--- config.mk ---
export PLATFORM = ihp-sg13g2
export DESIGN_NAME = mod12_count_monitor
export DESIGN_NICKNAME = d
export VERILOG_FILES = /design/src/rtl/mod12_count_monitor.sv
export SDC_FILE = /design/constraint.sdc
export NUM_CORES = 1
export LEC_CHECK = 0
export BUFFER_PORTS_ARGS = -buffer_cell sg13g2_buf_2
export CAP_MARGIN = 25
export CORE_MARGIN = 22
export CORE_UTILIZATION = 56
export CTS_CLUSTER_SIZE = 7
export DETAILED_ROUTE_END_ITERATION = 16
export HOLD_SLACK_MARGIN = 0.02
export PLACE_DENSITY = 0.87
export SETUP_SLACK_MARGIN = 0.2
export SYNTH_ARGS = -nofsm -noshare
export SYNTH_HDL_FRONTEND = slang
export SYNTH_SLANG_ARGS = --single-unit
export TNS_END_PERCENT = 100
--- constraint.sdc ---
create_clock -name clk -period 1.35 [get_ports clk]
set_input_delay 0.0675 -clock clk [delete_from_list [all_inputs] [get_ports clk]]
set_output_delay 0.0675 -clock clk [all_outputs]
set_load 0.01 [all_outputs]
--- src/rtl/mod12_count_monitor.sv ---
// In-line checker for a mod-12 up/down counter: shadows the counter, flags divergence,
// counts errors and wrap events. Optional sticky-failure mode under MON_STICKY_ERR_EN.
module mod12_count_monitor #(
  parameter int ERR_W  = 8,
  parameter int WRAP_W = 8
) (
  input  logic              clk,
  input  logic              rst,
  input  logic              load,
  input  logic              up_down,
  input  logic [3:0]        Din,
  input  logic [3:0]        count,
  output logic [3:0]        exp_count,
  output logic              mismatch,
  output logic              illegal_val,
  output logic              illegal_load,
  output logic              wrap_up,
  output logic              wrap_dn,
  output logic [ERR_W-1:0]  err_cnt,
  output logic [WRAP_W-1:0] wrap_cnt
`ifdef MON_STICKY_ERR_EN
  ,
  output logic              fail_flag,
  output logic [3:0]        fail_exp,
  output logic [3:0]        fail_obs
`endif
);

  localparam logic [3:0] MAX_VAL = 4'd11;

`ifdef MON_STICKY_ERR_EN
  typedef enum logic {CHECK, FAIL} state_e;
`else
  typedef enum logic {CHECK} state_e;
`endif

  state_e              state_q, state_d;
  logic [3:0]          exp_q, exp_d;
  logic                mis_q, mis_d;
  logic                ival_q, ival_d;
  logic                iload_q, iload_d;
  logic                wu_q, wu_d;
  logic                wd_q, wd_d;
  logic [ERR_W-1:0]    err_q, err_d;
  logic [WRAP_W-1:0]   wrap_q, wrap_d;
  logic [3:0]          base;
  logic                adv;
`ifdef MON_STICKY_ERR_EN
  logic [3:0]          fexp_q, fexp_d;
  logic [3:0]          fobs_q, fobs_d;
`endif

  // NOTE: every variable gets a default before any branch, so no path can infer a latch.
  always_comb begin
    state_d = state_q;
    exp_d   = exp_q;
    err_d   = err_q;
    wrap_d  = wrap_q;
    base    = exp_q;
    adv     = 1'b1;
`ifdef MON_STICKY_ERR_EN
    fexp_d  = fexp_q;
    fobs_d  = fobs_q;
`endif
    ival_d  = (count > MAX_VAL);
    iload_d = load && (Din > MAX_VAL);
    mis_d   = (count != exp_q);
    wu_d    = 1'b0;
    wd_d    = 1'b0;

    if (mis_d && (err_q != '1)) err_d = err_q + 1'b1;

    case (state_q)
      CHECK: begin
`ifdef MON_STICKY_ERR_EN
        if (mis_d) begin
          state_d = FAIL;
          fexp_d  = exp_q;
          fobs_d  = count;
          adv     = 1'b0;
        end
`else
        // Re-anchor on the observed value so a single glitch costs one error only.
        if (mis_d) base = ival_d ? 4'd0 : count;
`endif
      end
      default: adv = 1'b0;
    endcase

    if (adv) begin
      if (load) begin
        exp_d = iload_d ? 4'd0 : Din;
      end else if (up_down) begin
        wu_d  = (base == MAX_VAL);
        exp_d = wu_d ? 4'd0 : base + 4'd1;
      end else begin
        wd_d  = (base == 4'd0);
        exp_d = wd_d ? MAX_VAL : base - 4'd1;
      end
    end

    if ((wu_d || wd_d) && (wrap_q != '1)) wrap_d = wrap_q + 1'b1;
  end

  // NOTE: reset is synchronous, so it lives inside the clocked block and masks every update.
  always_ff @(posedge clk) begin
    if (rst) begin
      state_q <= CHECK;
      exp_q   <= '0;
      mis_q   <= 1'b0;
      ival_q  <= 1'b0;
      iload_q <= 1'b0;
      wu_q    <= 1'b0;
      wd_q    <= 1'b0;
      err_q   <= '0;
      wrap_q  <= '0;
`ifdef MON_STICKY_ERR_EN
      fexp_q  <= '0;
      fobs_q  <= '0;
`endif
    end else begin
      // NOTE: non-blocking assignments keep all registers updating from the same pre-edge values.
      state_q <= state_d;
      exp_q   <= exp_d;
      mis_q   <= mis_d;
      ival_q  <= ival_d;
      iload_q <= iload_d;
      wu_q    <= wu_d;
      wd_q    <= wd_d;
      err_q   <= err_d;
      wrap_q  <= wrap_d;
`ifdef MON_STICKY_ERR_EN
      fexp_q  <= fexp_d;
      fobs_q  <= fobs_d;
`endif
    end
  end

  assign exp_count    = exp_q;
  assign mismatch     = mis_q;
  assign illegal_val  = ival_q;
  assign illegal_load = iload_q;
  assign wrap_up      = wu_q;
  assign wrap_dn      = wd_q;
  assign err_cnt      = err_q;
  assign wrap_cnt     = wrap_q;
`ifdef MON_STICKY_ERR_EN
  assign fail_flag    = (state_q == FAIL);
  assign fail_exp     = fexp_q;
  assign fail_obs     = fobs_q;
`endif

endmodule
==> results of run 1 <==
cells by family after synthesis:
| kind of cell | after synthesis | synth area share |
|---|---|---|
| compound gates | 29 | 0.0994 |
| mux | 11 | 0.0665 |
| flops | 25 | 0.404 |
| other cells | 1 | 0.00240 |
| simple gates | 100 | 0.306 |
| xor+xnor | 12 | 0.0575 |
| buf+inv | 19 | 0.0635 |
registers in the layout, indices dropped and copies added, names as in the netlist:
signal	flops
exp_count	4
illegal_load	1
wrap_up	1
mismatch	1
err_cnt	8
wrap_dn	1
illegal_val	1
wrap_cnt	8
per-layer routing:
metal   vias up  part of all wire
Metal1      858                 -
Metal2      734              0.55
Metal3       82              0.38
Metal4        0             0.067
Metal5        -                 0
final cells by class:
type,count,area (µm²)
flip-flops and latches,25,1230
tie cells,25,181
clock buffers,5,72.6
repair buffers,69,602
multi-input cells,152,1650
fillers,251,1470
inverters,9,49.0
clock inverters,3,16.3
tightest hold or removal path: cells and delay by family:
family	cells	cell delay [ns]
AND/OR/NAND/NOR	1	0.03
AO/OA/AOI/OAI	1	0.06
buffers and inverters	1	0.06
through the flow:
stage           util  instances  worst slack (ns)  hold WS (ns)  power, mW
2_1_floorplan      -        221             0.137         0.177       1.23
3_3_place_gp   0.662        260             0.175         0.219       1.28
3_5_place_dp   0.662        260            0.0990         0.218       1.28
4_1_cts        0.698        277             0.147        0.0557       1.60
5_1_grt        0.721        288            0.0769        0.0650       1.68
6_report       0.721        288             0.128        0.0601       1.62
power by group through the flow:
stage	Combinational (mW)	Clock, mW	Sequential [mW]
after floorplan	0.150	0	1.08
after global placement	0.203	0	1.08
after detailed placement	0.207	0	1.08
after CTS	0.218	0.317	1.06
after global routing	0.269	0.348	1.06
final	0.246	0.309	1.06
what timing repair did:
action,4_1_cts,5_1_grt
pin swaps,6,5
endpoints found under the hold margin,2,0
gates resized for setup,4,8
setup buffers,8,11
setup endpoints to repair,18,19
hold buffers,1,0
Yosys cell counts:
cell / number / area, µm²
sg13g2_a21o_1: 1 / 12.7
sg13g2_a21oi_1: 8 / 72.6
sg13g2_a21oi_2: 1 / 14.5
sg13g2_a221oi_1: 4 / 58.1
sg13g2_a22oi_1: 4 / 43.4
sg13g2_and2_1: 7 / 63.5
sg13g2_and3_1: 3 / 38.1
sg13g2_and4_1: 4 / 58.1
sg13g2_buf_1: 4 / 29.0
sg13g2_buf_4: 3 / 43.5
sg13g2_buf_8: 3 / 70.8
sg13g2_dfrbpq_1: 25 / 1220
sg13g2_inv_1: 9 / 49.0
sg13g2_mux2_1: 10 / 181
sg13g2_mux2_2: 1 / 20.0
sg13g2_nand2_1: 15 / 109
sg13g2_nand2b_1: 5 / 45.4
sg13g2_nand3_1: 13 / 118
sg13g2_nand3b_1: 4 / 50.8
sg13g2_nand4_1: 1 / 10.9
sg13g2_nor2_1: 20 / 145
sg13g2_nor2b_1: 5 / 45.4
sg13g2_nor3_1: 12 / 109
sg13g2_nor4_1: 2 / 21.8
sg13g2_nor4_2: 1 / 21.8
sg13g2_o21ai_1: 11 / 99.8
sg13g2_or2_1: 4 / 36.3
sg13g2_or3_1: 2 / 25.4
sg13g2_or4_1: 2 / 29.0
sg13g2_tiehi: 1 / 7.26
sg13g2_xnor2_1: 5 / 72.6
sg13g2_xor2_1: 7 / 102
how the worst min path moves through the flow:
stage	startpoint	end	slack [ns]
finish	Din[0]	exp_count[0]	0.06
global route	Din[2]	illegal_load	0.06
CTS	Din[0]	exp_count[0]	0.06
detailed placement	rst	illegal_load	0.22
global placement	rst	illegal_load	0.22
floorplan	Din[2]	illegal_load	0.18
==> results_dict.tcl, run 1 <==
set metrics [dict create \
    cts_tree "done" \
    core.rowCount 19 \
    power_density_mw_per_mm2 425 \
    critical_path.slowest_cell "sg13g2_nor4_2" \
    power.net_switching_uw 316 \
    critical_path_required_ns 1.42 \
    tap_cells 0 \
    numCtsBuffers 5 \
    worst_ep_arrival_time_ns 1.30 \
    dieHeight_um 118 \
    detailroute.wirelength.metal4_um 438 \
    totalWireLength_mm 6.50 \
    total_of_flip_flops_plus_latches_after_synthesis 25 \
    syn_avg_cell_area_um2 15.4 \
    cp-end-kind "flop" \
    critical_path_class "reg2reg" \
    post_route_ant_nets 0 \
    die_w_um 118 \
    holdPathStages 3 \
    fmaxAchievable_mhz 818 \
    crit_buf_inv 2 \
    r2r_start "exp_count[1]" \
    result_of_the_run "complete, no violations" \
    synth_area_mm2 0.00303 \
    final_common_cell "sg13g2_buf_2" \
    metal4_usage 0 \
    worst-slew-pin-transition_ns 0.300 \
    power.ir.vdd_worst_mv 3.72 \
    groute.usage.overall 0.0608 \
    final_hold_viol_count 0 \
    power.share.switching 0.195 \
    worstHoldPathType "in2reg" \
    htree_num_levels 2 \
    grt_pass1_wl_mm 9.31 \
    crit_path_frequent_cell "sg13g2_nor4_2" \
    layout_common_cells "sg13g2_buf_2, sg13g2_buf_1, sg13g2_tiehi, sg13g2_dfrbpq_1, sg13g2_nor2_1" \
    cpPeakStageDelay_ns 0.22 \
    place_hpwl_mm 4.63 \
    grt_busiest_layer "Metal2" \
    port-buffer-count 36 \
    num-nets-final 299 \
    worst_r2r_path_depth 7 \
    grt_pass1_vias 1533 \
    power.static_leakage_nw 112 \
    grt_max_degree 9 \
    dr_total_vias 1674 \
    ys_types 32 \
    timing.critical_path.depth 7 \
    insertion_delay_ns 0.20 \
    initial_core_utilization 0.574 \
    design.core.area_mm2 0.00527 \
    detail_route.drc_violations 0 \
    clk_pin_slew_worst_paths_ns 0.05 \
    routability_congestion 0.501 \
    detailedRoute.firstPassIterationCount 4 \
    slew_headroom 0.881 \
    path_delay_family "simple AND/OR/NAND/NOR gates" \
    drv_fanout 0 \
    r2r_end "err_cnt[5]" \
    clock-skew-final_ns 0.00685 \
    synthesis.instances 197 \
    wl_metal3_mm 2.50 \
    p_comb_frac 0.152 \
    cts-root-buf "sg13g2_buf_4" \
    routed_wire_length_per_instance_um 22.6 \
    start_kind "flop" \
    r2r_setup_slack_ns 0.13 \
    crit_path_start "exp_count[1]" \
    rsz0062_at_grt "yes" \
    worst-path-max-fanout 6 \
    detailed_place.area_mm2 0.00349 \
    number_of_antenna_violations_at_the_first_check_in_global_routing 0 \
    drive_gt1_frac 0.212 \
    cells_along_the_critical_path "xor2_1, buf_2, nor4_2, buf_4, nor4_2, xnor2_1, nor2_1" \
    gr-usage-metal2 0.168 \
    area.growth.synth_to_final_pct 25.6 \
    num_io_pins 37 \
    viasPerCell 5.81 \
    final_cell_area_mm2 0.00380 \
    final_period_minus_worst_setup_slack_ns 1.22 \
    synth_sequential_area_ratio 0.404 \
    detail_route.wirelength.metal2_mm 3.56 \
    global_route_total_overflow 0 \
    clock_sink_count 25 \
    drv.max_cap_violation_count 0 \
    tns_ns 0 \
    buffer_levels_on_the_longest_clock_path 2 \
    cell_internal_pwr_mw 1.30 \
    fp.dieArea_mm2 0.0138 \
    layout_worst_path_cycle_share 0.906 \
    dr.first_iter.drc_count 117 \
    synth.yosys.warnings 1 \
    maxSlewViolCount 0 \
    setup_viol 0 \
    clock_group_share_of_total_power 0.191 \
    gr-usage-metal3 0.0860 \
    sequential_share_of_power 0.657 \
    critical_path.endpoint "err_cnt[5]" \
    antennaDiodeCount 0 \
]
Power figures use the tool's default switching activity.
==> run 2, diff against run 1 <==
Settings changed: REMOVE_ABC_BUFFERS set to 1.
==> run 2 against run 1 <==
Net effect: fmax grew 2.1%; global-route usage shrank 0.12 points; sequential cell count is the same; sequential power is essentially flat; hold slack lost 0.0058 ns; largest power group unchanged.
==> results_dict.tcl, run 2 (synthesized netlist as in run 1, its figures left out) <==
set metrics [dict create \
    routed_wire_length_per_instance_um 21.6 \
    cts-root-buf "sg13g2_buf_4" \
    tap_cells 0 \
    die_w_um 118 \
    critical_path_required_ns 1.43 \
    power.static_leakage_nw 116 \
    initial_core_utilization 0.574 \
    final_critical_path_setup_slack_ns 0.153 \
    critical_path_class "reg2reg" \
    worst_case_hold_slack_ns 0.0543 \
    cts_tree "done" \
    worst_ep_arrival_time_ns 1.27 \
    final_cell_area_mm2 0.00372 \
    totalWireLength_mm 5.97 \
    cts-hold-fix-buffers 0 \
    grt_pass1_wl_mm 9.25 \
    worstHoldPathType "in2reg" \
    final_period_minus_worst_setup_slack_ns 1.20 \
    slew_headroom 0.887 \
    viasPerCell 5.61 \
    seq_area_mm2 0.00123 \
    detailed_place.area_mm2 0.00350 \
    global_route_total_overflow 0 \
    n_fill_cell 268 \
    drv.max_cap_violation_count 0 \
    post_route_ant_nets 0 \
    clock_sink_count 25 \
    place_hpwl_mm 4.79 \
    finalPower_mw 1.60 \
    detailedRoute.firstPassIterationCount 4 \
    clock-skew-final_ns 0.00753 \
    final_common_cell "sg13g2_buf_2" \
    setup_viol 0 \
    layout_worst_path_cycle_share 0.887 \
    number_of_antenna_violations_at_the_first_check_in_global_routing 0 \
    htree_num_levels 2 \
    groute.usage.overall 0.0596 \
    clk_pin_slew_worst_paths_ns 0.05 \
    multiInputGateArea_mm2 0.00164 \
    area.growth.synth_to_final_pct 22.8 \
    cp-end-kind "flop" \
    buffer_levels_on_the_longest_clock_path 2 \
    maxSlewViolCount 0 \
    fmaxAchievable_mhz 835 \
    antennaDiodeCount 0 \
    detail_route.drc_violations 0 \
    dieHeight_um 118 \
    result_of_the_run "complete, no violations" \
    worst-path-max-fanout 5 \
    layout_common_cells "sg13g2_buf_2, sg13g2_tiehi, sg13g2_dfrbpq_1, sg13g2_nor2_1, sg13g2_buf_1" \
    insertion_delay_ns 0.19 \
    start_kind "flop" \
    worst-slew-pin-transition_ns 0.283 \
    numCtsBuffers 5 \
    num-nets-final 287 \
    dr.first_iter.drc_count 59 \
    post-place-ws_ns 0.111 \
    drv_fanout 0 \
    final_hold_viol_count 0 \
    core.rowCount 19 \
    port-buffer-count 36 \
    dr_total_vias 1549 \
    drive_gt1_frac 0.203 \
    power.ir.vdd_worst_mv 7.05 \
    num_io_pins 37 \
    design.core.area_mm2 0.00527 \
    grt_pass1_vias 1532 \
    routability_congestion 0.512 \
    power_density_mw_per_mm2 429 \
    fp.dieArea_mm2 0.0138 \
    rsz0062_at_grt "yes" \
    grt_max_degree 9 \
]
[run 2: cell types whose count changed in the layout (fill, tap and decap cells not counted), sizes merged]
cell / delta
dlygate4sd3: -1
buf: -11
[run 2: path summary, 6_finish.rpt]
| path | start | end | slack [ns] | cells after the start |
|---|---|---|---|---|
| setup / recovery | exp_count[0] | wrap_cnt[0] | 0.15 | 5 |
| hold / removal | Din[0] | exp_count[0] | 0.05 | 3 |
| setup reg to reg | exp_count[0] | wrap_cnt[0] | 0.15 | 5 |
| hold reg to reg | wrap_cnt[6] | wrap_cnt[6] | 0.32 | 2 |
[run 2: final cells by class]
class | count | share of cell area
Multi-Input combinational cell | 152 | 0.441
Sequential cell | 25 | 0.330
Timing Repair Buffer | 57 | 0.143
Tie cell | 25 | 0.0488
Clock buffer | 5 | 0.0195
Inverter | 9 | 0.0132
Clock inverter | 3 | 0.00439
[run 2: through the flow]
| stage | cells | setup TNS [ns] | util |
|---|---|---|---|
| 4_1_cts | 273 | 0 | 0.688 |
| 5_1_grt | 276 | 0 | 0.705 |
| 3_5_place_dp | 262 | 0 | 0.663 |
| 3_3_place_gp | 262 | 0 | 0.663 |
| 6_report | 276 | 0 | 0.705 |
| 2_1_floorplan | 211 | -0.0747 | - |
[run 2: routing by layer]
metal / share of wire / vias to the layer above / global-route usage / routed length, µm
Metal1: - / 838 / - / -
Metal2: 0.58 / 688 / 0.165 / 3490
Metal3: 0.39 / 23 / 0.0842 / 2350
Metal4: 0.022 / 0 / 0 / 129
Metal5: 0 / - / 0 / 0
[run 2: what timing repair did]
action	in CTS	in global routing
resized for setup	8	8
setup endpoints to repair	11	18
setup buffers	3	3
pin swaps	6	13
cloned	0	0
[run 2: report_power, final]
| group | total [mW] | internal, mW | switching, mW |
|---|---|---|---|
| Combinational | 0.237 | 0.111 | 0.126 |
| Clock | 0.301 | 0.144 | 0.157 |
| Sequential | 1.06 | 1.04 | 0.0184 |
[run 2: worst max-delay path: stages (launching register included)]
cell	delay, ns
sg13g2_dfrbpq_2	0.21
sg13g2_xor2_1	0.11
sg13g2_or4_1	0.28
sg13g2_mux2_2	0.21
sg13g2_a21oi_2	0.10
sg13g2_mux2_1	0.17
==> run 3, diff against run 2 <==
==> constraint.sdc (replaced) <==
create_clock -name clk -period 1.35 [get_ports clk]
set_input_delay 0.2025 -clock clk [delete_from_list [all_inputs] [get_ports clk]]
set_output_delay 0.2025 -clock clk [all_outputs]
set_load 0.01 [all_outputs]
==> run 3 against run 2 <==
Net effect: clock power about the same; design area down 0.15%; power about the same; first-iteration DRC count down 5.1%; critical path type unchanged.
==> results_dict.tcl, run 3 (synthesized netlist as in run 1, its figures left out) <==
set metrics [dict create \
    place_hpwl_mm 4.87 \
    worst_r2r_path_depth 6 \
    power.ir.vdd_worst_mv 7.20 \
    drv.max_cap_violation_count 0 \
    dr_total_vias 1583 \
    numCtsBuffers 5 \
    tap_cells 0 \
    cells_along_the_critical_path "xor2_1, or4_1, mux2_2, buf_1, o21ai_1, nand3_1" \
    detail_route.drc_violations 0 \
    instances_no_fill 282 \
    maxSlewViolCount 0 \
    critical_path_required_ns 1.42 \
    power_density_mw_per_mm2 430 \
    area.growth.synth_to_final_pct 22.6 \
    cp-end-kind "flop" \
    design.core.area_mm2 0.00527 \
    worst-slew-pin-transition_ns 0.260 \
    fmaxAchievable_mhz 848 \
    r2r_end "wrap_cnt[2]" \
    number_of_antenna_violations_at_the_first_check_in_global_routing 0 \
    htree_num_levels 2 \
    critical_path.endpoint "wrap_cnt[2]" \
    routed_wire_length_per_instance_um 21.6 \
    start_kind "flop" \
    drive_gt1_frac 0.202 \
    grt_pass1_wl_mm 9.71 \
    routability_congestion 0.511 \
    num_io_pins 37 \
    timing.hold.worst.start "Din[1]" \
    insertion_delay_ns 0.19 \
    layout_common_cells "sg13g2_buf_2, sg13g2_tiehi, sg13g2_dfrbpq_1, sg13g2_buf_1, sg13g2_nor2_1" \
    final_common_cell "sg13g2_buf_2" \
    global_route_total_overflow 0 \
    clock-skew-final_ns 0.00609 \
    dpl.cell_count 266 \
    finalPower_mw 1.60 \
    setup_viol 0 \
    path_delay_family "simple AND/OR/NAND/NOR gates" \
    antennaDiodeCount 0 \
    post_route_ant_nets 0 \
    timing.critical_path.depth 6 \
    clock_sink_count 25 \
    groute.usage.overall 0.0620 \
    layout_worst_path_cycle_share 0.874 \
    drv_fanout 0 \
    cpPeakStageDelay_ns 0.27 \
    dr.first_iter.drc_count 56 \
    worst_ep_arrival_time_ns 1.25 \
    grt_max_degree 9 \
    die_w_um 118 \
    worst-path-max-fanout 6 \
    initial_core_utilization 0.574 \
    critical_path_class "reg2reg" \
    power.static_leakage_nw 114 \
    crit_buf_inv 1 \
    detailedRoute.firstPassIterationCount 4 \
    dieHeight_um 118 \
    core.rowCount 19 \
    totalWireLength_mm 6.10 \
    critical_path.slowest_cell "sg13g2_or4_1" \
    r2r_setup_slack_ns 0.17 \
    crit_path_start "exp_count[1]" \
    r2r_start "exp_count[1]" \
    clk_pin_slew_worst_paths_ns 0.05 \
    buffer_levels_on_the_longest_clock_path 2 \
    final_period_minus_worst_setup_slack_ns 1.18 \
    viasPerCell 5.61 \
    rsz0062_at_grt "yes" \
    port-buffer-count 36 \
    result_of_the_run "complete, no violations" \
    fp.dieArea_mm2 0.0138 \
    worstHoldPathType "in2reg" \
    cts_tree "done" \
    cts-root-buf "sg13g2_buf_4" \
    slew_headroom 0.896 \
    grt_pass1_vias 1613 \
    num-nets-final 293 \
    cts-hold-fix-buffers 0 \
    final_hold_viol_count 0 \
    worst_case_hold_slack_ns 0.184 \
]
[run 3: layout make-up]
class,count,area (µm²)
clock buffers,5,72.6
clock inverters,3,16.3
fillers,268,1560
inverters,9,49.0
multi-input cells,152,1620
flip-flops and latches,25,1230
tie cells,25,181
repair buffers,63,544
[run 3: repair_timing]
action | 4_1_cts | 5_1_grt
setup buffers | 7 | 1
gates resized for setup | 9 | 3
pin swaps | 7 | 11
endpoints found under the setup margin | 18 | 18
gates cloned | 0 | 0
[run 3: worst min-delay path by stage]
stage	end	cells after the start
global placement	wrap_cnt[6]	2
detailed placement	err_cnt[6]	2
floorplan	err_cnt[0]	1
CTS	exp_count[1]	3
finish	exp_count[1]	3
global route	exp_count[1]	3
[run 3: layer usage]
metal | up-vias | wire length [µm] | global-route usage
Metal1 | 849 | - | -
Metal2 | 688 | 3450 | 0.167
Metal3 | 46 | 2470 | 0.0910
Metal4 | 0 | 182 | 0
Metal5 | - | 0 | 0
[run 3: through the flow]
stage	setup slack, ns	area [µm²]	TNS, ns	utilization
floorplan	-0.0269	3060	-0.0747	-
global route	0.123	3710	0	0.704
global placement	0.0780	3530	0	0.669
CTS	0.193	3690	0	0.700
detailed placement	0.0561	3530	0	0.669
finish	0.171	3710	0	0.704
[run 3: worst register-to-register path, stage by stage (launching register included)]
cell and delay [ns]:
sg13g2_dfrbpq_2 0.21, sg13g2_xor2_1 0.11, sg13g2_or4_1 0.27, sg13g2_mux2_2 0.20, sg13g2_buf_1 0.08, sg13g2_o21ai_1 0.08
sg13g2_nand3_1 0.09
[run 3: where the power goes]
group / internal [mW] / switching [mW]
Combinational: 0.108 / 0.125
Clock: 0.144 / 0.159
Sequential: 1.04 / 0.0198
Total: 1.29 / 0.303
